The PDK used here is ASAP7 with modified .lib files: the timing, capacitance and power values were changed, while the .lef, .gds and wire RC files are unchanged. All results below are for the modified .lib, and differ from what the original PDK gives.

--- config.mk ---
export PLATFORM = asap7
export DESIGN_NAME = fm_sb_word_packer
export DESIGN_NICKNAME = d
export VERILOG_FILES = /design/src/rtl/fm_sb_word_packer.sv
export SDC_FILE = /design/constraint.sdc
export NUM_CORES = 1
export LEC_CHECK = 0
export BC_NLDM_LIB_FILES = /design/modified/asap7sc7p5t_AO_RVT_FF_nldm_211120.lib /design/modified/asap7sc7p5t_INVBUF_RVT_FF_nldm_220122.lib /design/modified/asap7sc7p5t_OA_RVT_FF_nldm_211120.lib /design/modified/asap7sc7p5t_SIMPLE_RVT_FF_nldm_211120.lib /design/modified/asap7sc7p5t_SEQ_RVT_FF_nldm_220123.lib
export CAP_MARGIN = 5
export CORE_ASPECT_RATIO = 1.2
export CORE_UTILIZATION = 35
export CORNER = BC
export DETAILED_ROUTE_END_ITERATION = 12
export DONT_BUFFER_PORTS = 1
export PLACE_DENSITY = 0.47
export SLEW_MARGIN = 20
export SYNTH_ARGS = -nofsm -noshare
export SYNTH_HDL_FRONTEND = slang
export SYNTH_SLANG_ARGS = --single-unit
--- constraint.sdc ---
# times in ps, capacitances in fF
create_clock -name clk -period 610 [get_ports clk]
set_input_delay 30.5 -clock clk [delete_from_list [all_inputs] [get_ports clk]]
set_output_delay 30.5 -clock clk [all_outputs]
set_load 3 [all_outputs]
--- src/rtl/fm_sb_word_packer.sv ---
// fm_sb_word_packer
// Captures fm_rt tap samples (fm_data/fm_vld) into a small sample FIFO and
// serialises each sample into AXI_DW-wide words, LS word first, for the FM
// spy buffer write port. The tap is never back-pressured: samples arriving
// on a full FIFO are dropped and counted in drop_cnt (saturating).
// Optional feature: define FM_SB_PACKER_HDR_EN to prefix every packet with a
// header word {seq[15:0], N_WORDS[7:0], drop_cnt[7:0]} (needs AXI_DW >= 32).
module fm_sb_word_packer #(
    parameter int MON_DW     = 256,
    parameter int SB_DW      = 51,
    parameter int AXI_DW     = 32,
    parameter int FIFO_DEPTH = 4
) (
    input  logic              clk,
    input  logic              rst,
    input  logic              sb_enable,
    input  logic [MON_DW-1:0] fm_data,
    input  logic              fm_vld,
    output logic [AXI_DW-1:0] out_data,
    output logic              out_valid,
    output logic              out_last,
    input  logic              out_ready,
    output logic [15:0]       drop_cnt,
    output logic              overflow,
    output logic              busy
);

    localparam int N_WORDS = (SB_DW + AXI_DW - 1) / AXI_DW;
`ifdef FM_SB_PACKER_HDR_EN
    localparam int HDR_WORDS = 1;
`else
    localparam int HDR_WORDS = 0;
`endif
    localparam int PKT_WORDS = N_WORDS + HDR_WORDS;
    localparam int SR_W      = PKT_WORDS * AXI_DW;
    localparam int PTR_W     = $clog2(FIFO_DEPTH);
    localparam int IDX_W     = (PKT_WORDS > 1) ? $clog2(PKT_WORDS) : 1;
    localparam logic [IDX_W-1:0] LAST_IDX = IDX_W'(PKT_WORDS - 1);

    typedef enum logic {
        S_IDLE,
        S_SEND
    } state_t;

    // Sample FIFO storage and bookkeeping
    logic [SB_DW-1:0] mem [FIFO_DEPTH];
    logic [PTR_W-1:0] wr_ptr;
    logic [PTR_W-1:0] rd_ptr;
    logic [PTR_W:0]   count;

    // Serialiser state
    state_t           state;
    logic [SR_W-1:0]  shreg;
    logic [IDX_W-1:0] idx;
    logic [IDX_W-1:0] next_idx;
    logic [SR_W-1:0]  load_word;

    logic fifo_full;
    logic fifo_empty;
    logic take;
    logic push;
    logic pop;
    logic word_done;
    logic last_done;

    // Bits of the monitor bus above SB_DW are intentionally ignored.
    logic unused_fm_data;
    assign unused_fm_data = ^fm_data;

    assign fifo_full  = (count == (PTR_W+1)'(FIFO_DEPTH));
    assign fifo_empty = (count == '0);
    assign take       = fm_vld && sb_enable;
    // Full is judged before any same-cycle pop, so a pop never makes room.
    assign push       = take && !fifo_full;
    assign word_done  = out_valid && out_ready;
    assign last_done  = word_done && (idx == LAST_IDX);
    // Pop when idle, or on the final word handshake for a bubble-free reload.
    assign pop        = !fifo_empty && ((state == S_IDLE) || last_done);
    assign next_idx   = idx + 1'b1;

`ifdef FM_SB_PACKER_HDR_EN
    logic [15:0] seq;
    logic [31:0] hdr;
    assign hdr       = {seq, 8'(N_WORDS), drop_cnt[7:0]};
    assign load_word = {(SR_W-AXI_DW)'(mem[rd_ptr]), AXI_DW'(hdr)};

    // Packet sequence number, advanced once per popped sample
    always_ff @(posedge clk) begin
        if (rst)      seq <= '0;
        else if (pop) seq <= seq + 16'd1;
    end
`else
    assign load_word = SR_W'(mem[rd_ptr]);
`endif

    assign out_data = shreg[AXI_DW-1:0];
    assign busy     = !fifo_empty || (state != S_IDLE);

    // FIFO payload write
    // NOTE: storage is not reset; an entry is only read after it was written,
    // so clearing it would cost reset fan-out for nothing.
    always_ff @(posedge clk) begin
        if (push) mem[wr_ptr] <= fm_data[SB_DW-1:0];
    end

    // FIFO pointers and occupancy
    // NOTE: clocked state uses non-blocking assignments so every register
    // samples pre-edge values regardless of statement or block order.
    always_ff @(posedge clk) begin
        if (rst) begin
            wr_ptr <= '0;
            rd_ptr <= '0;
            count  <= '0;
        end else begin
            if (push) wr_ptr <= wr_ptr + 1'b1;
            if (pop)  rd_ptr <= rd_ptr + 1'b1;
            case ({push, pop})
                2'b10:   count <= count + 1'b1;
                2'b01:   count <= count - 1'b1;
                default: count <= count;
            endcase
        end
    end

    // Drop accounting: saturating counter plus sticky overflow flag
    always_ff @(posedge clk) begin
        if (rst) begin
            drop_cnt <= '0;
            overflow <= 1'b0;
        end else if (take && fifo_full) begin
            if (drop_cnt != 16'hFFFF) drop_cnt <= drop_cnt + 16'd1;
            overflow <= 1'b1;
        end
    end

    // Serialiser FSM: load a sample, emit its words LS first, reload or idle
    always_ff @(posedge clk) begin
        if (rst) begin
            state     <= S_IDLE;
            shreg     <= '0;
            idx       <= '0;
            out_valid <= 1'b0;
            out_last  <= 1'b0;
        end else if (pop) begin
            state     <= S_SEND;
            shreg     <= load_word;
            idx       <= '0;
            out_valid <= 1'b1;
            out_last  <= (LAST_IDX == '0);
        end else if (last_done) begin
            state     <= S_IDLE;
            shreg     <= '0;
            idx       <= '0;
            out_valid <= 1'b0;
            out_last  <= 1'b0;
        end else if (word_done) begin
            shreg     <= shreg >> AXI_DW;
            idx       <= next_idx;
            out_last  <= (next_idx == LAST_IDX);
        end
    end

endmodule

--- asap7_excerpts/config.mk ---
# Excerpt of asap7/config.mk
# The design's config.mk overrides what is set with ?=.
export DONT_USE_CELLS          = *x1p*_ASAP7* *xp*_ASAP7*
export DONT_USE_CELLS          += SDF* ICG*
export PLACE_DENSITY ?= 0.60
export MIN_ROUTING_LAYER       ?= M2
export MIN_CLK_ROUTING_LAYER   ?= M4
export MAX_ROUTING_LAYER       ?= M7
--- asap7_excerpts/tech.lef ---
# Excerpt of asap7/lef/asap7_tech_1x_201209.lef
LAYER M1
  TYPE ROUTING ;
  DIRECTION VERTICAL ;
  PITCH 0.036 ;
  WIDTH 0.018 ;
END M1
LAYER M2
  TYPE ROUTING ;
  DIRECTION HORIZONTAL ;
  WIDTH 0.018 ;
  PITCH 0.045 0.036 ;
END M2
LAYER M3
  TYPE ROUTING ;
  DIRECTION VERTICAL ;
  PITCH 0.036 ;
  WIDTH 0.018 ;
END M3
LAYER M4
  TYPE ROUTING ;
  DIRECTION HORIZONTAL ;
  PITCH 0.048 ;
  WIDTH 0.024 ;
END M4
LAYER M5
  TYPE ROUTING ;
  DIRECTION VERTICAL ;
  PITCH 0.048 ;
  WIDTH 0.024 ;
END M5
LAYER M6
  TYPE ROUTING ;
  DIRECTION HORIZONTAL ;
  PITCH 0.064 ;
  WIDTH 0.032 ;
END M6
LAYER M7
  TYPE ROUTING ;
  DIRECTION VERTICAL ;
  PITCH 0.064 ;
  WIDTH 0.032 ;
  TYPE ROUTING ;
  DIRECTION VERTICAL ;
END M7
# Excerpt of asap7/lef/asap7sc7p5t_28_R_1x_220121a.lef
SITE asap7sc7p5t
  CLASS CORE ;
  SIZE 0.054 BY 0.270 ;
END asap7sc7p5t
--- asap7_excerpts/setRC.tcl ---
# Excerpt of asap7/setRC.tcl
# Resistance in kohm and capacitance in fF, per um of wire. Final timing uses extracted values instead.
set_layer_rc -layer M2 -resistance 4.62311E-02 -capacitance 1.84542E-01
set_layer_rc -layer M3 -resistance 3.63251E-02 -capacitance 1.53955E-01
set_layer_rc -layer M4 -resistance 2.03083E-02 -capacitance 1.89434E-01
set_layer_rc -layer M5 -resistance 1.93005E-02 -capacitance 1.71593E-01
set_layer_rc -layer M6 -resistance 1.18619E-02 -capacitance 1.76146E-01
set_layer_rc -layer M7 -resistance 1.25311E-02 -capacitance 1.47030E-01
set_wire_rc -signal -resistance 3.23151E-02 -capacitance 1.73323E-01
set_wire_rc -clock -resistance 5.13971E-02 -capacitance 1.44549E-01
--- asap7_excerpts/modified/cells.lib ---
/* Modified .lib (not the original ASAP7 values) */
/* An excerpt, not the whole library; the values are the modified ones that the flow read. It holds,
   for a selection of cell families, the type with the most total area after synthesis (run 1). Some
   cells of the worst setup path after synthesis (run 1) are included. Some of that path's arcs have
   their delay table, with only the index points near the path's slews and loads. Of an arc's
   conditions, only those that set its delay on the path are kept. Further tables are examples, with
   their first few index points only. Units and nominal conditions, the same in each file, are given
   once. Other cells, attributes and tables are omitted. */
/* /design/modified/asap7sc7p5t_AO_RVT_FF_nldm_211120.lib (modified) */
library (asap7sc7p5t_AO_RVT_FF_nldm_211120) {
  delay_model : table_lookup;
  capacitive_load_unit (1,ff);
  leakage_power_unit : "1pW";
  time_unit : "1ps";
  voltage_unit : "1V";
  input_threshold_pct_fall : 50;
  input_threshold_pct_rise : 50;
  nom_voltage : 0.77;
  output_threshold_pct_fall : 50;
  output_threshold_pct_rise : 50;
  slew_lower_threshold_pct_fall : 10;
  slew_lower_threshold_pct_rise : 10;
  slew_upper_threshold_pct_fall : 90;
  slew_upper_threshold_pct_rise : 90;
  lu_table_template (delay_template_7x7_x1) {
    variable_1 : input_net_transition;
    variable_2 : total_output_net_capacitance;
  }
  power_lut_template (power_template_7x7_x1) {
    variable_1 : input_transition_time;
    variable_2 : total_output_net_capacitance;
  }
  cell (AO21x1_ASAP7_75t_R) {
    area : 0.08748;
    leakage_power () {
      value : 153.368;
    }
    pin (Y) {
      direction : output;
      function : "(A1 * A2) + (B)";
      max_capacitance : 46.08;
      timing () {
        related_pin : "A1";
        timing_sense : positive_unate;
        timing_type : combinational;
        cell_rise (delay_template_7x7_x1) {
          index_1 ("5, 10, 20");
          index_2 ("0.72, 1.44");
          values ( \
            "9.10607, 10.7859", \
            "9.75446, 11.4371", \
            "10.828, 12.5414" \
          );
        }
      }
      internal_power () {
        related_pin : "B";
        when : "(!A1 * !A2)";
        rise_power (power_template_7x7_x1) {
          index_1 ("5, 10, 20");
          index_2 ("0.72, 1.44, 2.88");
          values ( \
            "0.115844, 0.121293, 0.12602", \
            "0.110281, 0.114766, 0.119658", \
            "0.107024, 0.111089, 0.116256" \
          );
        }
      }
    }
    pin (A1) {
      direction : input;
      capacitance : 0.589008;
    }
    pin (A2) {
      direction : input;
      capacitance : 0.602464;
    }
    pin (B) {
      direction : input;
      capacitance : 0.60274;
    }
  }
}
/* /design/modified/asap7sc7p5t_INVBUF_RVT_FF_nldm_220122.lib (modified) */
library (asap7sc7p5t_INVBUF_RVT_FF_nldm_211120) {
  lu_table_template (delay_template_7x7_x1) {
    variable_1 : input_net_transition;
    variable_2 : total_output_net_capacitance;
  }
  cell (BUFx12f_ASAP7_75t_R) {
    area : 0.26244;
    pin (Y) {
      direction : output;
      function : "A";
      max_capacitance : 368.64;
      timing () {
        related_pin : "A";
        timing_sense : positive_unate;
        timing_type : combinational;
        cell_fall (delay_template_7x7_x1) {
          index_1 ("10, 20");
          index_2 ("11.52, 23.04");
          values ( \
            "17.9434, 21.3207", \
            "21.4204, 24.8176" \
          );
        }
      }
    }
    pin (A) {
      direction : input;
      capacitance : 2.10742;
    }
  }
  cell (BUFx2_ASAP7_75t_R) {
    area : 0.0729;
    leakage_power () {
      value : 182.655;
    }
    pin (Y) {
      direction : output;
      function : "A";
      max_capacitance : 92.16;
    }
    pin (A) {
      direction : input;
      capacitance : 0.467404;
    }
  }
  cell (INVx1_ASAP7_75t_R) {
    area : 0.04374;
    leakage_power () {
      value : 40.7702;
    }
    pin (Y) {
      direction : output;
      function : "!A";
      max_capacitance : 46.08;
      timing () {
        related_pin : "A";
        timing_sense : negative_unate;
        timing_type : combinational;
        cell_rise (delay_template_7x7_x1) {
          index_1 ("5, 10");
          index_2 ("0.72, 1.44");
          values ( \
            "5.61139, 7.74504", \
            "7.20825, 9.56193" \
          );
        }
      }
    }
    pin (A) {
      direction : input;
      capacitance : 0.683716;
    }
  }
}
/* /design/modified/asap7sc7p5t_OA_RVT_FF_nldm_211120.lib (modified) */
library (asap7sc7p5t_OA_RVT_FF_nldm_211120) {
  lu_table_template (delay_template_7x7_x1) {
    variable_1 : input_net_transition;
    variable_2 : total_output_net_capacitance;
  }
  cell (OA211x2_ASAP7_75t_R) {
    area : 0.11664;
    leakage_power () {
      value : 108.771;
    }
    pin (Y) {
      direction : output;
      function : "(A1 * B * C) + (A2 * B * C)";
      max_capacitance : 92.16;
    }
    pin (A1) {
      direction : input;
      capacitance : 0.568224;
    }
    pin (A2) {
      direction : input;
      capacitance : 0.59894;
    }
    pin (B) {
      direction : input;
      capacitance : 0.458868;
    }
    pin (C) {
      direction : input;
      capacitance : 0.469624;
    }
  }
  cell (OA21x2_ASAP7_75t_R) {
    area : 0.10206;
    pin (Y) {
      direction : output;
      function : "(A1 * B) + (A2 * B)";
      max_capacitance : 92.16;
      timing () {
        related_pin : "A2";
        timing_sense : positive_unate;
        timing_type : combinational;
        cell_rise (delay_template_7x7_x1) {
          index_1 ("20, 40, 80");
          index_2 ("1.44, 2.88");
          values ( \
            "22.9894, 26.0029", \
            "27.4278, 30.52", \
            "33.3068, 36.4502" \
          );
        }
      }
    }
    pin (A1) {
      direction : input;
      capacitance : 0.649275;
    }
    pin (A2) {
      direction : input;
      capacitance : 0.680915;
    }
    pin (B) {
      direction : input;
      capacitance : 0.668137;
    }
  }
  cell (OAI22x1_ASAP7_75t_R) {
    area : 0.1458;
    pin (Y) {
      direction : output;
      function : "(!A1 * !A2) + (!B1 * !B2)";
      max_capacitance : 46.08;
      timing () {
        related_pin : "A2";
        timing_sense : negative_unate;
        timing_type : combinational;
        when : "(!A1 * B1 * !B2)";
        cell_rise (delay_template_7x7_x1) {
          index_1 ("10, 20, 40");
          index_2 ("0.72, 1.44");
          values ( \
            "10.5557, 12.901", \
            "13.2092, 16.2271", \
            "16.9611, 20.8755" \
          );
        }
      }
    }
    pin (A1) {
      direction : input;
      capacitance : 1.25752;
    }
    pin (A2) {
      direction : input;
      capacitance : 1.40195;
    }
    pin (B1) {
      direction : input;
      capacitance : 1.15961;
    }
    pin (B2) {
      direction : input;
      capacitance : 1.31172;
    }
  }
}
/* /design/modified/asap7sc7p5t_SIMPLE_RVT_FF_nldm_211120.lib (modified) */
library (asap7sc7p5t_SIMPLE_RVT_FF_nldm_250407) {
  lu_table_template (delay_template_7x7) {
    variable_1 : input_net_transition;
    variable_2 : total_output_net_capacitance;
  }
  power_lut_template (power_template_7x7) {
    variable_1 : input_transition_time;
    variable_2 : total_output_net_capacitance;
  }
  cell (AND3x4_ASAP7_75t_R) {
    area : 0.20412;
    pin (Y) {
      direction : output;
      function : "(A * B * C)";
      max_capacitance : 184.32;
      timing () {
        related_pin : "B";
        timing_sense : positive_unate;
        timing_type : combinational;
        cell_rise (delay_template_7x7) {
          index_1 ("40, 80, 160");
          index_2 ("2.88, 5.76, 11.52");
          values ( \
            "29.167, 32.4386, 37.8749", \
            "33.9945, 37.3632, 42.8529", \
            "39.7428, 43.3464, 48.9371" \
          );
        }
      }
    }
    pin (A) {
      direction : input;
      capacitance : 1.21549;
    }
    pin (B) {
      direction : input;
      capacitance : 1.1656;
    }
    pin (C) {
      direction : input;
      capacitance : 1.20533;
    }
  }
  cell (AND4x1_ASAP7_75t_R) {
    area : 0.10206;
    cell_leakage_power : 66.3254;
    leakage_power () {
      value : 66.3254;
    }
    pin (Y) {
      direction : output;
      function : "(A * B * C * D)";
      max_capacitance : 46.08;
    }
    pin (A) {
      direction : input;
      capacitance : 0.736501;
    }
    pin (B) {
      direction : input;
      capacitance : 0.687522;
    }
    pin (C) {
      direction : input;
      capacitance : 0.685564;
    }
    pin (D) {
      direction : input;
      capacitance : 0.705663;
    }
  }
  cell (NAND2x1_ASAP7_75t_R) {
    area : 0.08748;
    cell_leakage_power : 83.9762;
    leakage_power () {
      value : 83.9762;
    }
    pin (Y) {
      direction : output;
      function : "(!A) + (!B)";
      max_capacitance : 46.08;
    }
    pin (A) {
      direction : input;
      capacitance : 1.33794;
    }
    pin (B) {
      direction : input;
      capacitance : 1.33988;
    }
  }
  cell (NAND2x2_ASAP7_75t_R) {
    area : 0.1458;
    pin (Y) {
      direction : output;
      function : "(!A) + (!B)";
      max_capacitance : 92.16;
      timing () {
        related_pin : "B";
        timing_sense : negative_unate;
        timing_type : combinational;
        cell_fall (delay_template_7x7) {
          index_1 ("20, 40");
          index_2 ("1.44, 2.88, 5.76, 11.52");
          values ( \
            "7.28068, 9.60241, 13.2849, 19.1694", \
            "8.70691, 11.809, 16.7011, 24.2801" \
          );
        }
      }
    }
    pin (A) {
      direction : input;
      capacitance : 2.60287;
    }
    pin (B) {
      direction : input;
      capacitance : 2.75498;
    }
  }
  cell (NOR2x1_ASAP7_75t_R) {
    area : 0.08748;
    cell_leakage_power : 56.8824;
    leakage_power () {
      value : 56.8824;
    }
    pin (Y) {
      direction : output;
      function : "(!A * !B)";
      max_capacitance : 46.08;
      timing () {
        related_pin : "A";
        timing_sense : negative_unate;
        timing_type : combinational;
        cell_rise (delay_template_7x7) {
          index_1 ("5, 10");
          index_2 ("0.72, 1.44, 2.88");
          values ( \
            "5.49154, 7.02048, 10.0109", \
            "6.47794, 8.05568, 11.061" \
          );
        }
      }
      internal_power () {
        related_pin : "B";
        rise_power (power_template_7x7) {
          index_1 ("5, 10");
          index_2 ("0.72, 1.44, 2.88");
          values ( \
            "0.54781, 0.56047, 0.570652", \
            "0.533735, 0.544234, 0.55807" \
          );
        }
      }
    }
    pin (A) {
      direction : input;
      capacitance : 1.02407;
    }
    pin (B) {
      direction : input;
      capacitance : 1.03794;
    }
  }
  cell (OR3x1_ASAP7_75t_R) {
    area : 0.08748;
    cell_leakage_power : 120.131;
    leakage_power () {
      value : 120.131;
    }
    pin (Y) {
      direction : output;
      function : "(A) + (B) + (C)";
      max_capacitance : 46.08;
      timing () {
        related_pin : "A";
        timing_sense : positive_unate;
        timing_type : combinational;
        cell_rise (delay_template_7x7) {
          index_1 ("5, 10, 20");
          index_2 ("0.72, 1.44");
          values ( \
            "9.48625, 11.4628", \
            "10.8226, 12.8016", \
            "12.6479, 14.6555" \
          );
        }
      }
    }
    pin (A) {
      direction : input;
      capacitance : 0.810582;
    }
    pin (B) {
      direction : input;
      capacitance : 0.760352;
    }
    pin (C) {
      direction : input;
      capacitance : 0.801372;
    }
  }
  cell (XNOR2x2_ASAP7_75t_R) {
    area : 0.16038;
    cell_leakage_power : 199.131;
    leakage_power () {
      value : 199.131;
    }
    pin (Y) {
      direction : output;
      function : "(A * B) + (!A * !B)";
      max_capacitance : 92.16;
      timing () {
        related_pin : "A";
        timing_sense : non_unate;
        timing_type : combinational;
        cell_rise (delay_template_7x7) {
          index_1 ("5, 10");
          index_2 ("1.44, 2.88");
          values ( \
            "14.3074, 15.8719", \
            "15.1046, 16.6728" \
          );
        }
      }
    }
    pin (A) {
      direction : input;
      capacitance : 1.30951;
    }
    pin (B) {
      direction : input;
      capacitance : 1.22735;
    }
  }
}
/* /design/modified/asap7sc7p5t_SEQ_RVT_FF_nldm_220123.lib (modified) */
library (asap7sc7p5t_SEQ_RVT_FF_nldm_220123) {
  lu_table_template (delay_template_7x7) {
    variable_1 : input_net_transition;
    variable_2 : total_output_net_capacitance;
  }
  power_lut_template (passive_power_template_7x1) {
    variable_1 : input_transition_time;
  }
  cell (DFFHQNx1_ASAP7_75t_R) {
    area : 0.2916;
    leakage_power () {
      value : 302.903;
    }
    pin (QN) {
      direction : output;
      function : "IQN";
      max_capacitance : 46.08;
      timing () {
        related_pin : "CLK";
        timing_sense : non_unate;
        timing_type : rising_edge;
        cell_rise (delay_template_7x7) {
          index_1 ("5, 10");
          index_2 ("5.76, 11.52");
          values ( \
            "64.0454, 83.8337", \
            "65.9795, 85.7841" \
          );
        }
      }
    }
    pin (CLK) {
      direction : input;
      capacitance : 0.584651;
      internal_power () {
        when : "(!D * !QN)";
        fall_power (passive_power_template_7x1) {
          index_1 ("5, 10");
          values ( \
            "0.970818, 0.962981" \
          );
        }
      }
    }
    pin (D) {
      direction : input;
      capacitance : 0.695912;
    }
    ff (IQN,IQNN) {
      clocked_on : "CLK";
      next_state : "!D";
    }
  }
}
(results with the modified .lib)
After elaboration in Yosys (flattened, before gate mapping):

Memory sizes are Yosys's and may differ from the RTL's. A register that Yosys moved wholly into a read port is not among the register bits.
Cells that the tools add are included.

* bits in registers: 77
* memory bits (writable): 204
* input bits: 261
* output and inout bits: 52
* logic and storage cells: 46
* memories: 1

Memory list
* mem: words 4, bits a word 51, read ports 1, clocked after Yosys merged registers in 1, write ports 1, line 46 `logic [SB_DW-1:0] mem [FIFO_DEPTH];`

* add/sub/neg operators: 6
* eq/ne operators: 4
* multiplexer cells: 10
* bitwise gates (word level): 1
* reduce and logical (&&, ||, !) cells: 16

Operators by type and width (count)
* two-way mux 51 bit: 3
* adder 16 x 1 -> 16 bit (second input constant): 1
* != test 16 bit (second input constant): 1
* logical AND 1 bit: 6
* case mux 3 bit (2 select lines): 1
* adder 2 x 1 -> 2 bit (second input constant): 2
* two-way mux 1 bit: 4
* two-way mux 2 bit: 2
* nonzero test 2 bit: 2
* adder 3 x 1 -> 3 bit (second input constant): 1
* == test 3 bit (second input constant): 1
* zero test 3 bit: 1
* nonzero test 3 bit: 1
* OR reduction 3 bit: 1
* subtractor 3 x 1 -> 3 bit (second input constant): 1
* == test 2 x 1 -> 1 bit (second input constant): 1
* == test 2 bit (second input constant): 1
* zero test 1 bit: 2
* logical OR 1 bit: 2
* AND reduction 2 bit: 1
* adder 1 bit (second input constant): 1
* NOT 1 bit: 1

Longest topological paths before layout:

Gate-level depths: netlist (run 1).

* depth in word-level cells: 6
* depth in mapped cells: 8
* mapped depth without buffers: 5

Least setup slack after synthesis (run 1):

No wires, ideal clock.

* path kind: reg-to-reg
* start: register count[1]
* end: register shreg[2]
* setup time: 18.9 ps
* data arrival time: 199.9 ps
* data required time: 591.1 ps
* setup slack: 391.2 ps
* cell stages (with the launch flop): 8
* buffers on the path: 2
* clock period less this slack: 218.8 ps
* cell sequence: DFFHQNx1 > AND3x4 > NAND2x2 > OA21x2 > BUFx6f > BUFx12f > OAI22x1 > OA21x2

* word-level cells in the longest chain between the ends: 4
* elaborated cells on any way between the ends: 5
* classes of those cells: mux (1); reduce/logical (4)

Ends and longest elaborated chain
* start: declaration: line 49 `logic [PTR_W:0] count;`
* start signal: assignment: line 118 `2'b10: count <= count + 1'b1;`
* start signal: assignment: line 119 `2'b01: count <= count - 1'b1;`
* start signal: assignment: line 120 `default: count <= count;`
* zero test 3 bit *: line 71 `assign fifo_empty = (count == '0);`
* zero test 1 bit *: line 78 `assign pop = !fifo_empty && ((state == S_IDLE) || last_done);`
* logical AND 1 bit *: line 78
* nonzero test 3 bit (no line) / two-way mux 51 bit (equally long branches)
* end signal: assignment: line 146 `shreg <= load_word;`
* end signal: assignment: line 157 `shreg <= shreg >> AXI_DW;`
* end: declaration: line 53 `logic [SR_W-1:0] shreg;`

Every way passes the cells marked *; elsewhere a longest branch is shown, timed or not.
A chain may end at the register's enable or synchronous reset.

Worst setup path after layout (run 1):

* start: register wr_ptr[1]
* end: memory mem[2][18]

RTL lines
* start: declaration: line 47 `logic [PTR_W-1:0] wr_ptr;`
* start signal: assignment: line 115 `if (push) wr_ptr <= wr_ptr + 1'b1;`
* end: declaration: line 46

No word-level cell before the write port.

Use of the excerpt's cells after synthesis (run 1):

Cells by type
* DFFHQNx1: count 283, area 82.523 sq um
* AO21x1: count 210, area 18.371 sq um
* NOR2x1: count 189, area 16.534 sq um
* OA211x2: count 109, area 12.714 sq um
* OA21x2: count 110, area 11.227 sq um
* NAND2x1: count 110, area 9.623 sq um
* BUFx2: count 121, area 8.821 sq um
* INVx1: count 161, area 7.042 sq um
* AND4x1: count 53, area 5.409 sq um
* OAI22x1: count 19, area 2.770 sq um
* OR3x1: count 12, area 1.050 sq um
* XNOR2x2: count 5, area 0.802 sq um
* BUFx12f: count 2, area 0.525 sq um
* NAND2x2: count 2, area 0.292 sq um
* AND3x4: count 1, area 0.204 sq um
* types not in the excerpt (15): count 79, area 8.486 sq um
* total: count 1466, area 186.391 sq um

Slew, load and delay along the worst setup path after synthesis (run 1):

No wires, ideal clock.

* path kind: reg-to-reg
* clock arrival at the launching flip-flop: 0.0 ps

Arc by arc
* DFFHQNx1: timing arc CLK to QN, edges rise to rise, input slew 0.0 ps, fanout 5, load 5.92 fF, arc delay 62.7 ps, arrival at the output 62.7 ps
* AND3x4: timing arc B to Y, edges rise to rise, input slew 53.2 ps, fanout 6, load 7.70 fF, arc delay 35.9 ps, arrival at the output 98.6 ps
* NAND2x2: timing arc B to Y, edges rise to fall, input slew 20.2 ps, fanout 2, load 3.66 fF, arc delay 10.6 ps, arrival at the output 109.2 ps
* OA21x2: timing arc B to Y, edges fall to fall, input slew 15.8 ps, fanout 1, load 1.08 fF, arc delay 18.3 ps, arrival at the output 127.5 ps
* BUFx6f: timing arc A to Y, edges fall to fall, input slew 9.6 ps, fanout 7, load 10.24 fF, arc delay 19.5 ps, arrival at the output 147.0 ps
* BUFx12f: timing arc A to Y, edges fall to fall, input slew 13.9 ps, fanout 10, load 14.01 fF, arc delay 20.0 ps, arrival at the output 167.1 ps
* OAI22x1: timing arc A2 to Y, edges fall to rise, input slew 12.3 ps, fanout 1, load 0.68 fF, arc delay 11.0 ps, arrival at the output 178.1 ps
* OA21x2: timing arc A2 to Y, edges rise to rise, input slew 21.8 ps, fanout 1, load 0.70 fF, arc delay 21.8 ps, arrival at the output 199.9 ps

* data arrival time: 199.9 ps
* data required time: 591.1 ps
* setup slack: 391.2 ps

(results with the modified .lib)
==> results of run 1 <==
-- cells by family after synthesis --
group / Yosys count / synth area share [%]
AOI/OAI and AO/OA: 460 / 25.0
xor gates and xnor gates: 6 / 0.516
buffers and inverters: 315 / 10.7
DFF: 283 / 44.3
and+or+nand+nor: 402 / 19.6
-- layer usage --
layer | vias to the layer above | track usage [%] | share of wire [%]
M4 | 76 | 1.57 | 6.4
M7 | - | 0 | 0
M3 | 455 | 16.2 | 48
M5 | 0 | 1.17 | 1.9
M6 | 0 | 0 | 0
M1 | 5245 | - | -
M2 | 7041 | 18.7 | 44
-- worst max-delay path, stage by stage, from the launching register on --
cell and delay (ps):
DFFHQNx1_ASAP7_75t_R 61, INVx2_ASAP7_75t_R 94, AND3x4_ASAP7_75t_R 99, NOR2x1_ASAP7_75t_R 17, AO21x1_ASAP7_75t_R 14, BUFx2_ASAP7_75t_R 15
-- final cells by class --
cell class              instances  area share (%)
multi-input cells             868            39.6
flip-flops and latches        283            38.7
repair buffers                332            11.5
clock buffers                  31            4.03
inverters                     161            3.32
well taps                     186            2.54
clock inverters                 5           0.301
-- power groups by stage --
stage	registers (mW)	clock network, mW	logic (mW)
floorplan	1.52	0	0.974
finish	1.51	0.858	1.09
global route	1.52	0.887	1.14
CTS	1.51	0.867	1.09
global placement	1.55	0	0.943
detailed placement	1.54	0	0.945
-- worst paths after layout --
check | start | end | slack (ps)
setup / recovery | wr_ptr[1] | mem[2][18] | 249
hold / removal | fm_data[45] | mem[1][45] | 7
setup reg to reg | wr_ptr[1] | mem[2][18] | 249
hold reg to reg | mem[3][28] | mem[3][28] | 48
-- cell usage in the layout, fill, tap and decap left out, types with 4 or more instances in the layout --
master,netlist,routed
AO21x1_ASAP7_75t_R,210,210
OA21x2_ASAP7_75t_R,110,110
OA211x2_ASAP7_75t_R,109,109
INVx1_ASAP7_75t_R,161,158
OR4x1_ASAP7_75t_R,7,7
NOR2x1_ASAP7_75t_R,189,189
XNOR2x2_ASAP7_75t_R,5,5
NAND2x1_ASAP7_75t_R,110,110
AND3x4_ASAP7_75t_R,1,4
AND4x1_ASAP7_75t_R,53,53
AND3x1_ASAP7_75t_R,14,11
OR5x1_ASAP7_75t_R,4,4
BUFx12_ASAP7_75t_R,0,7
INVx3_ASAP7_75t_R,0,4
DFFHQNx1_ASAP7_75t_R,283,282
BUFx2_ASAP7_75t_R,121,319
OAI22x1_ASAP7_75t_R,19,19
BUFx16f_ASAP7_75t_R,0,18
OAI21x1_ASAP7_75t_R,8,8
BUFx3_ASAP7_75t_R,11,10
OR3x1_ASAP7_75t_R,12,12
AND2x2_ASAP7_75t_R,6,6
-- metrics by stage --
stage                     util [%]  total power [mW]  instance area (µm²)  hold slack, ps
after floorplan                  -              2.49                  186            28.8
after global placement        34.3              2.49                  181            22.8
after detailed placement      34.3              2.49                  181            22.9
after CTS                     40.3              3.47                  213           -30.6
after global routing          40.4              3.55                  213            4.38
final                         40.4              3.46                  213            7.50
-- registers in the layout, summed over array words and instances, names as in the netlist, named ones only --
| register | flops |
|---|---|
| mem | 204 |
| count | 3 |
| out_last | 1 |
| shreg | 51 |
| rd_ptr | 2 |
| wr_ptr | 2 |
| overflow | 1 |
| out_valid | 1 |
| drop_cnt | 16 |
==> reports/qor.txt, run 1 <==
Pins Over Slew Limit: 0
Post-DRT Antenna Nets: 0
Sequential cell fraction of total power: 43.7%
Slew @ Worst Pin: 251 ps
Die X: 23.1 µm
Buffer levels on the longest clock path: 3
Number of setup violations in the final report: 0
Relative slew slack: 21.7%
DRC: 0
Standard-cell row count: 93
# port buffers: 0
Number of global-route vias before repair: 11.9k
Ports: 313
Net switching share of the total power: 26.4%
Synthesized area: 186 µm²
Full die area: 629 µm²
Critical path start-end classification: flop to flop
Gate Count Post-Synth: 1466
Combinational share of power: 31.5%
Total M3 wirelength after detailed routing: 1.98 mm
Final HPWL DP: 2.33 mm
Aggregate routed wire length: 4.14 mm
Number of register bits inferred by synthesis: 283
H-tree depth: 1
Fill cell instance count of the final layout: 2705
Gp weighted congestion: 0.535
Overall via count from detail_route: 12.8k
HP Class: input port to flop
Outcome: finished clean
Clock latency on the worst-skew pair: 76 ps
Endpoint class of the critical path: flop
P_sw: 0.914 mW
Fraction of layout instances using a drive strength above 1: 36.4%
Layout-stage area growth over the synthesis result: 14.4%
Cell taking the most area after synthesis: DFFHQNx1_ASAP7_75t_R
Max Fanout on Critical Path: 102
Total of hold buffers inserted after clock tree synthesis: 311
Root buffer cell: BUFx8_ASAP7_75t_R
Instance count along the most critical hold path: 5
Yosys top cell area share: 44.3%
CTS tree: built
Clock tree sinks: 283
Final worst-path cycle share: 59.1%
Number of clock buffers inserted by TritonCTS: 20
DR iter-0 viols: 231
Worst Path Required: 678 ps
Clock slew at reported path FFs: 17 ps
Global-route wire length before repair: 6.29 mm
Arr. time, crit path: 429 ps
Endpoints failing hold: 0
Unrepaired setup endpoints after global routing: no
Total of cells resized after clock tree synthesis: 0
Kind of launch point of the worst setup path: flop
Length in cells of the worst reg-to-reg path: 5
Cell internal power dissipation: 2.54 mW
Peak supply drop: 8.67 mV
Final-stage net count: 1927
Power per standard cell area: 16200 nW/µm²
Antenna fix cells: 0
Netlist cell types: 30
Fmax achieved: 2770 MHz
Most instantiated flip-flop cell in the synthesis netlist: DFFHQNx1_ASAP7_75t_R
Starting density of the core: 35.3%
Cells after DPL: 1511
WL M2: 1.81 mm
Length of the first detailed-routing pass in iterations: 4
Fraction of the yosys area taken by sequential cells: 44.3%
Avg Cell Area, Syn: 0.127 µm²
Worst setup skew after layout: 6.24 ps
Maximum number of pins on one net before global-route repair: 103
Dpl ws: 272 ps
Die height: 27.3 µm
Synthesis Warnings: 1
Top-count cell post-synth: DFFHQNx1_ASAP7_75t_R
Clock share of power: 24.8%
Number of maximum-capacitance violations: 0
Synthesized netlist net count: 1727
Proportion of register bits with asynchronous set or reset after synthesis: 0%
Non-filler cells in the finished layout: 1866
Ranking of synthesized cells by instance count: 283 x DFFHQNx1_ASAP7_75t_R, 210 x AO21x1_ASAP7_75t_R, 189 x NOR2x1_ASAP7_75t_R, 161 x INVx1_ASAP7_75t_R, 121 x BUFx2_ASAP7_75t_R
Biggest area contributors in the synthesized netlist: DFFHQNx1_ASAP7_75t_R 44%, AO21x1_ASAP7_75t_R 9.9%, NOR2x1_ASAP7_75t_R 8.9%, OA211x2_ASAP7_75t_R 6.8%, OA21x2_ASAP7_75t_R 6.0%
Worst-case setup margin in the final layout: 249 ps
Area used by sequential logic in the layout: 82.6 µm²
Post-detailed-route wirelength per cell: 2.22 µm
Total Routing Usage GR: 7.80%
Vias per std cell: 6.87
M4 WL post-DR: 263 µm
Congestion Overflow GR: 0
Static Leakage: 220 nW
Core area: 527 µm²
Multi-input gate area in the final layout: 84.3 µm²
Minimum clock period: 361 ps
Final sum of negative setup slack: 0 ps
Setup Fix Bufs, Post-CTS: 0
(Power assumes the default switching activity.)
==> inputs of run 2 (changes only) <==
--- a/config.mk
+++ b/config.mk
@@ -5,6 +5,7 @@
 export SDC_FILE = /design/constraint.sdc
 export NUM_CORES = 1
 export LEC_CHECK = 0
+export ABC_AREA = 1
 export BC_NLDM_LIB_FILES = /design/modified/asap7sc7p5t_AO_RVT_FF_nldm_211120.lib /design/modified/asap7sc7p5t_INVBUF_RVT_FF_nldm_220122.lib /design/modified/asap7sc7p5t_OA_RVT_FF_nldm_211120.lib /design/modified/asap7sc7p5t_SIMPLE_RVT_FF_nldm_211120.lib /design/modified/asap7sc7p5t_SEQ_RVT_FF_nldm_220123.lib
 export CAP_MARGIN = 5
 export CORE_ASPECT_RATIO = 1.2
==> constraint.sdc (replaced) <==
# times in ps, capacitances in fF
create_clock -name clk -period 370 [get_ports clk]
set_input_delay 18.5 -clock clk [delete_from_list [all_inputs] [get_ports clk]]
set_output_delay 18.5 -clock clk [all_outputs]
set_load 3 [all_outputs]
(results with the modified .lib)
==> run 2 against run 1 <==
  * Clock power up 55%
  * Routed wire length up 2.5%
  * Area after synthesis up 1.6%
  * Setup slack worse by 170 ps
  * Sequential share of layout area down 2.7 points
  * Largest cell class unchanged
  * Largest power group unchanged
==> reports/qor.txt, run 2 <==
Outcome: finished clean
Largest stage delay on the critical path: 71 ps (-28 ps)
Power per standard cell area: 23500 nW/µm² (+45%)
Number of global-route vias before repair: 12.3k (+2.9%)
Final-stage net count: 2086 (+8.3%)
Area used by sequential logic in the layout: 82.6 µm² (about the same)
Cell chain of the critical path: NAND2x2 -> NOR2x2 -> OR4x2 -> BUFx3 -> NOR2x1 -> BUFx2 -> AOI21x1 -> BUFx2
Top Metal Used: M5
Peak supply drop: 9.28 mV (+7.1%)
HP Class: input port to flop
Netlist cell types: 26 (-13%)
Kind of cell adding the most delay to the critical path: simple AND/OR/NAND/NOR gates
Biggest area contributors in the synthesized netlist: DFFHQNx1_ASAP7_75t_R 44%, AOI21x1_ASAP7_75t_R 17%, AO21x1_ASAP7_75t_R 12%, NOR2x1_ASAP7_75t_R 11%, BUFx2_ASAP7_75t_R 3.4%
Fill cell instance count of the final layout: 2870 (+6.1%)
Total of hold buffers inserted after clock tree synthesis: 315 (+1.3%)
Endpoints failing hold: 0 (unchanged)
Cells after DPL: 1525 (+0.93%)
Clock slew at reported path FFs: 14 ps (-3 ps)
Yosys top cell area share: 43.6% (-0.70 points)
Total Routing Usage GR: 7.95% (+0.15 points)
Final sum of negative setup slack: 0 ps (unchanged)
Synthesized netlist net count: 1707 (-1.2%)
Overall via count from detail_route: 13.2k (+2.7%)
Standard-cell row count: 94 (+1.1%)
Multi-input gate area in the final layout: 90.5 µm² (+7.3%)
Largest registers ranked by flip-flop count: mem x204, shreg x51, drop_cnt x16
Global-route wire length before repair: 6.49 mm (+3.2%)
Final HPWL DP: 2.62 mm (+13%)
Post-DRT Antenna Nets: 0 (unchanged)
Post-detailed-route wirelength per cell: 2.09 µm (-5.6%)
Gate Count Post-Synth: 1446 (-1.4%)
Congestion Overflow GR: 0 (unchanged)
CTS tree: built
Clock tree sinks: 283 (unchanged)
WL M2: 1.72 mm (-5.0%)
Minimum clock period: 288 ps (-72.3 ps)
Number of setup violations in the final report: 0 (unchanged)
Ranking of synthesized cells by instance count: 283 x DFFHQNx1_ASAP7_75t_R, 270 x AOI21x1_ASAP7_75t_R, 256 x AO21x1_ASAP7_75t_R, 243 x NOR2x1_ASAP7_75t_R, 115 x INVx1_ASAP7_75t_R
DRC: 0 (unchanged)
Maximum number of pins on one net before global-route repair: 60 (-42%)
Arr. time, crit path: 360 ps (-69 ps)
Final standard cell area without fillers: 230 µm² (+7.6%)
Critical path start-end classification: flop to flop
Number of register bits inferred by synthesis: 283 (unchanged)
Top-count cell post-synth: DFFHQNx1_ASAP7_75t_R
Register bank with the most flops: mem
Crit path buf inv count: 3 (+1)
Length of the first detailed-routing pass in iterations: 3 (-1)
Most instantiated flip-flop cell in the synthesis netlist: DFFHQNx1_ASAP7_75t_R
Most common library cell in the layout ignoring fill and taps: BUFx2_ASAP7_75t_R
Endpoint class of the critical path: flop
Full die area: 639 µm² (+1.5%)
Cell with the biggest individual delay on the critical path: OR4x2_ASAP7_75t_R
# port buffers: 0 (unchanged)
Number of clock buffers inserted by TritonCTS: 20 (unchanged)
Non-filler cells in the finished layout: 2027 (+8.6%)
DR iter-0 viols: 124 (-46%)
Length in cells of the worst reg-to-reg path: 8 (+3)
Fraction of the yosys area taken by sequential cells: 43.6% (-0.70 points)
H-tree depth: 1 (unchanged)
Synthesis Warnings: 1 (unchanged)
Static Leakage: 256 nW (+17%)
Starting density of the core: 35.3% (-0.085 points)
Ports: 313 (unchanged)
M4 WL post-DR: 283 µm (+7.6%)
Aggregate routed wire length: 4.25 mm (+2.5%)
Total M3 wirelength after detailed routing: 2.16 mm (+8.8%)
Worst setup skew after layout: 8.48 ps (+2.24 ps)
Instance count along the most critical hold path: 6 (+1)
Worst Path Required: 442 ps (-237 ps)
Most common cell type on the critical path: BUFx2_ASAP7_75t_R
Total placed instance area: 187 µm² (+3.5%)
Minimum setup slack among reg-to-reg paths: 82 ps (-168 ps)
Kind of launch point of the worst setup path: flop
Antenna fix cells: 0 (unchanged)
Proportion of register bits with asynchronous set or reset after synthesis: 0% (unchanged)
Worst-case setup margin in the final layout: 81.6 ps (-168 ps)
Buffer levels on the longest clock path: 3 (unchanged)
Root buffer cell: BUFx8_ASAP7_75t_R
Setup Fix Bufs, Post-CTS: 0 (unchanged)
Clock latency on the worst-skew pair: 77 ps (+2 ps)
Core area: 537 µm² (+1.9%)
Number of flip-flops under the largest register name: 204 (unchanged)
Slew @ Worst Pin: 165 ps (-86.2 ps)
Vias per std cell: 6.49 (-5.5%)
Layout-stage area growth over the synthesis result: 21.2%
Final worst-path cycle share: 77.9% (+19 points)
Dpl ws: 88.6 ps (-183 ps)
Max Fanout on Critical Path: 29 (-72%)
Die height: 27.5 µm (+0.74%)
Pins Over Slew Limit: 0 (unchanged)
Worst hold-check slack: 1.37 ps (-6.13 ps)
Fmax achieved: 3470 MHz (+25%)
Relative slew slack: 48.6% (+27 points)
Fraction of layout instances using a drive strength above 1: 31.0% (-5.4 points)
Synthesized area: 189 µm² (+1.6%)
Number of maximum-capacitance violations: 0 (unchanged)
Avg Cell Area, Syn: 0.131 µm² (+3.0%)
Unrepaired setup endpoints after global routing: no
Most frequent cells in the layout: 468 x BUFx2_ASAP7_75t_R, 281 x DFFHQNx1_ASAP7_75t_R, 270 x AOI21x1_ASAP7_75t_R
Die X: 23.2 µm (+0.73%)
CP Depth: 8 (+3)
Gp weighted congestion: 0.535 (about the same)
Cell taking the most area after synthesis: DFFHQNx1_ASAP7_75t_R
run 2: changes by cell type after synthesis, moves of 53 or more:
cell                 before  now
OA21x2_ASAP7_75t_R      110   10
OA211x2_ASAP7_75t_R     109    0
AOI21x1_ASAP7_75t_R       3  270
NOR2x1_ASAP7_75t_R      189  243
NAND2x1_ASAP7_75t_R     110   57
run 2: area by class of cell:
type | instances | area share (%)
Clock buffer | 33 | 3.55
Multi-Input combinational cell | 906 | 39.4
Timing Repair Buffer | 494 | 16.2
Clock inverter | 3 | 0.0953
Sequential cell | 283 | 36.0
Inverter | 120 | 2.34
Tap cell | 188 | 2.39
run 2: worst paths after layout:
| kind | start | endpoint |
|---|---|---|
| worst max-delay path | count[0] | mem[2][39] |
| worst min-delay path | fm_data[14] | mem[2][14] |
| worst max register to register | count[0] | mem[2][39] |
| worst min register to register | mem[3][13] | mem[3][13] |
run 2: routing by layer:
layer  global-route usage, %  vias to the layer above
M1                         -                     5487
M2                      17.6                     7217
M3                      16.9                      379
M4                      2.24                       75
M5                      1.79                        0
M6                         0                        0
M7                         0                        -
run 2: through the flow:
| stage | utilization [%] | total power, mW |
|---|---|---|
| finish | 42.7 | 5.40 |
| global route | 42.7 | 5.56 |
| CTS | 40.7 | 5.37 |
| detailed placement | 34.8 | 3.90 |
| global placement | 34.8 | 3.90 |
| floorplan | - | 3.83 |
run 2: worst min-delay path, stage by stage:
cell and delay (ps):
BUFx2_ASAP7_75t_R 12, BUFx2_ASAP7_75t_R 14, BUFx2_ASAP7_75t_R 15, BUFx2_ASAP7_75t_R 19, NOR2x1_ASAP7_75t_R 7, AOI21x1_ASAP7_75t_R 4
run 2: logic make-up (layout without fill, tap and decap cells):
group | after synthesis | in the layout | synth area share [%]
xor+xnor | 6 | 6 | 0.508
compound gates | 563 | 563 | 31.2
flops | 283 | 283 | 43.6
simple gates | 337 | 337 | 16.0
buf+inv | 257 | 650 | 8.68
run 2: report_power, final:
group          leakage (nW)  internal (mW)  switching, mW
combinational           156          0.765          0.918
clock                  17.0          0.880          0.452
sequential             83.7           2.19          0.194
==> inputs of run 3 (changes only) <==
==> constraint.sdc (replaced) <==
# times in ps, capacitances in fF
create_clock -name clk -period 291 [get_ports clk]
set_input_delay 14.55 -clock clk [delete_from_list [all_inputs] [get_ports clk]]
set_output_delay 14.55 -clock clk [all_outputs]
set_load 3 [all_outputs]
(results with the modified .lib)
==> run 3 against run 2 <==
  * Clock-buffer cell count decreased by 3
  * Final cell count up 0.79%
  * First-iteration DRC count up 31%
  * Clock skew about the same
  * Critical path depth did not move
  * Routed wire length increased by 2.1%
  * Setup slack got worse by 62 ps
  * Global-route usage is 0.15 points higher
  * Core utilization grew 0.45 points
  * Maximum frequency increased by 6.2%
  * Sequential cell count stayed put
  * Highest routed layer unchanged
==> reports/qor.txt, run 3 (same netlist as run 2, synthesis figures left out) <==
Outcome: finished clean
CP Launch Point: count[0]
Overall via count from detail_route: 13.3k (+1.3%)
Cell with the biggest individual delay on the critical path: DFFHQNx1_ASAP7_75t_R
Minimum clock period: 271 ps (-16.9 ps)
Number of global-route vias before repair: 12.3k (-0.22%)
Worst Path Required: 363 ps (-79 ps)
Critical hold path startpoint: fm_data[10]
Standard-cell row count: 94 (unchanged)
Relative slew slack: 49.3% (+0.70 points)
Minimum setup slack among reg-to-reg paths: 20 ps (-62 ps)
Largest registers ranked by flip-flop count: mem x204, shreg x51, drop_cnt x16
DR iter-0 viols: 162 (+31%)
Peak supply drop: 12.1 mV (+30%)
Number of clock buffers inserted by TritonCTS: 20 (unchanged)
H-tree depth: 1 (unchanged)
Area used by sequential logic in the layout: 82.6 µm² (unchanged)
Endpoint of the worst-slack reg-to-reg timing path: mem[0][48]
Final-stage net count: 2104 (+0.86%)
Fraction of layout instances using a drive strength above 1: 31.6% (+0.60 points)
Endpoint class of the critical path: flop
Root buffer cell: BUFx8_ASAP7_75t_R
Slew @ Worst Pin: 162 ps (-2.25 ps)
Buffer levels on the longest clock path: 3 (unchanged)
Final worst-path cycle share: 93.3% (+15 points)
Cell chain of the critical path: NAND2x2 -> NOR2x2 -> OR4x2 -> BUFx3 -> NOR2x1 -> BUFx2 -> AOI21x1 -> BUFx2
Critical path start-end classification: flop to flop
Clock latency on the worst-skew pair: 77 ps (about the same)
Instance count along the most critical hold path: 7 (+1)
Number of maximum-capacitance violations: 0 (unchanged)
CTS tree: built
Register bank with the most flops: mem
Pins Over Slew Limit: 0 (unchanged)
Final HPWL DP: 2.71 mm (+3.3%)
Clock tree sinks: 283 (unchanged)
Aggregate routed wire length: 4.33 mm (+2.1%)
Worst setup skew after layout: 8.51 ps (+0.0267 ps)
Most common library cell in the layout ignoring fill and taps: BUFx2_ASAP7_75t_R
Max Fanout on Critical Path: 17 (-41%)
Maximum number of pins on one net before global-route repair: 65 (+8.3%)
Most common cell type on the critical path: BUFx2_ASAP7_75t_R
Die X: 23.2 µm (unchanged)
Fill cell instance count of the final layout: 2871 (+0.035%)
Source of the worst register-to-register timing path: count[0]
Core area: 537 µm² (unchanged)
DRC: 0 (unchanged)
Number of flip-flops under the largest register name: 204 (unchanged)
Layout-stage area growth over the synthesis result: 22.5%
Post-detailed-route wirelength per cell: 2.12 µm (+1.3%)
Crit path buf inv count: 3 (unchanged)
Starting density of the core: 35.3% (unchanged)
CP Depth: 8 (unchanged)
Static Leakage: 263 nW (+2.7%)
Overall power of the completed layout: 6.96 mW (+29%)
Antenna fix cells: 0 (unchanged)
Endpoints failing hold: 0 (unchanged)
Total Routing Usage GR: 8.10% (+0.15 points)
Kind of cell adding the most delay to the critical path: simple AND/OR/NAND/NOR gates
Unrepaired setup endpoints after global routing: no
Length in cells of the worst reg-to-reg path: 8 (unchanged)
Congestion Overflow GR: 0 (unchanged)
Clock slew at reported path FFs: 18 ps (+4 ps)
Ports: 313 (unchanged)
Cells after DPL: 1536 (+0.72%)
Largest stage delay on the critical path: 63 ps (-7 ps)
Power per standard cell area: 30000 nW/µm² (+28%)
Arr. time, crit path: 343 ps (-17 ps)
Fmax achieved: 3680 MHz (+6.2%)
Post-DRT Antenna Nets: 0 (unchanged)
Gp weighted congestion: 0.534 (-0.22%)
Die height: 27.5 µm (unchanged)
Non-filler cells in the finished layout: 2043 (+0.79%)
HP Class: input port to flop
Number of setup violations in the final report: 0 (unchanged)
Multi-input gate area in the final layout: 90.5 µm² (unchanged)
Final sum of negative setup slack: 0 ps (unchanged)
Length of the first detailed-routing pass in iterations: 4 (+1)
Global-route wire length before repair: 6.59 mm (+1.4%)
Kind of launch point of the worst setup path: flop
Full die area: 639 µm² (unchanged)
# port buffers: 0 (unchanged)
Most frequent cells in the layout: 471 x BUFx2_ASAP7_75t_R, 281 x DFFHQNx1_ASAP7_75t_R, 270 x AOI21x1_ASAP7_75t_R
Vias per std cell: 6.52 (+0.49%)
Worst Hold End: mem[1][10]
==> run 3: changes by cell type in the layout (fill, tap and decap cells not counted) <==
cell / change
BUFx6f_ASAP7_75t_R: +8
BUFx2_ASAP7_75t_R: +3
BUFx3_ASAP7_75t_R: +3
BUFx24_ASAP7_75t_R: +2
BUFx12_ASAP7_75t_R: -1
BUFx5_ASAP7_75t_R: -1
BUFx8_ASAP7_75t_R: +1
INVx3_ASAP7_75t_R: +1
==> run 3: power by group <==
group | switching, mW | internal (mW) | total [mW]
Combinational | 1.19 | 0.991 | 2.18
Sequential | 0.229 | 2.78 | 3.01
Clock | 0.580 | 1.19 | 1.77
Total | 2.00 | 4.96 | 6.96
==> run 3: worst min-delay path, cell delays in order <==
cell                 delay, ps
BUFx2_ASAP7_75t_R           12
BUFx2_ASAP7_75t_R           14
BUFx2_ASAP7_75t_R           14
BUFx2_ASAP7_75t_R           14
BUFx2_ASAP7_75t_R           19
NOR2x1_ASAP7_75t_R           7
AOI21x1_ASAP7_75t_R          4
==> run 3: metal layers <==
| layer | global-route usage (%) | share of wire, % | vias to the layer above | routed length, µm |
|---|---|---|---|---|
| M3 | 16.5 | 50 | 367 | 2160 |
| M2 | 18.6 | 41 | 7357 | 1790 |
| M4 | 2.10 | 6.4 | 82 | 276 |
| M1 | - | - | 5521 | - |
| M6 | 0 | 0 | 0 | 0 |
| M7 | 0 | 0 | - | 0 |
| M5 | 2.23 | 2.4 | 0 | 105 |
==> run 3: how the worst max path moves through the flow <==
stage,endpoint,slack (ps)
global placement,mem[0][40],49
floorplan,mem[3][10],87
finish,mem[0][48],20
CTS,mem[0][49],26
detailed placement,mem[0][40],48
global route,mem[0][48],11
==> run 3: final cells by class <==
type / count / area share, %
Clock buffer: 30 / 3.65
Timing Repair Buffer: 512 / 16.9
Multi-Input combinational cell: 906 / 39.0
Clock inverter: 4 / 0.126
Sequential cell: 283 / 35.6
Inverter: 120 / 2.32
Tap cell: 188 / 2.36
==> run 3: timing repair <==
item                                   4_1_cts  5_1_grt
hold buffers                               316      157
setup buffers                                0        0
endpoints found under the hold margin      282       97
==> run 3: through the flow <==
| step | setup WS, ps | hold WS [ps] | area (µm²) | utilization, % |
|---|---|---|---|---|
| 2_1_floorplan | 86.6 | 11.7 | 189 | - |
| 3_3_place_gp | 49.5 | 10.7 | 188 | 35.1 |
| 4_1_cts | 26.0 | -70.3 | 220 | 41.0 |
| 5_1_grt | 10.6 | 2.72 | 232 | 43.2 |
| 6_report | 19.5 | 5.04 | 232 | 43.2 |
| 3_5_place_dp | 47.5 | 10.6 | 188 | 35.1 |
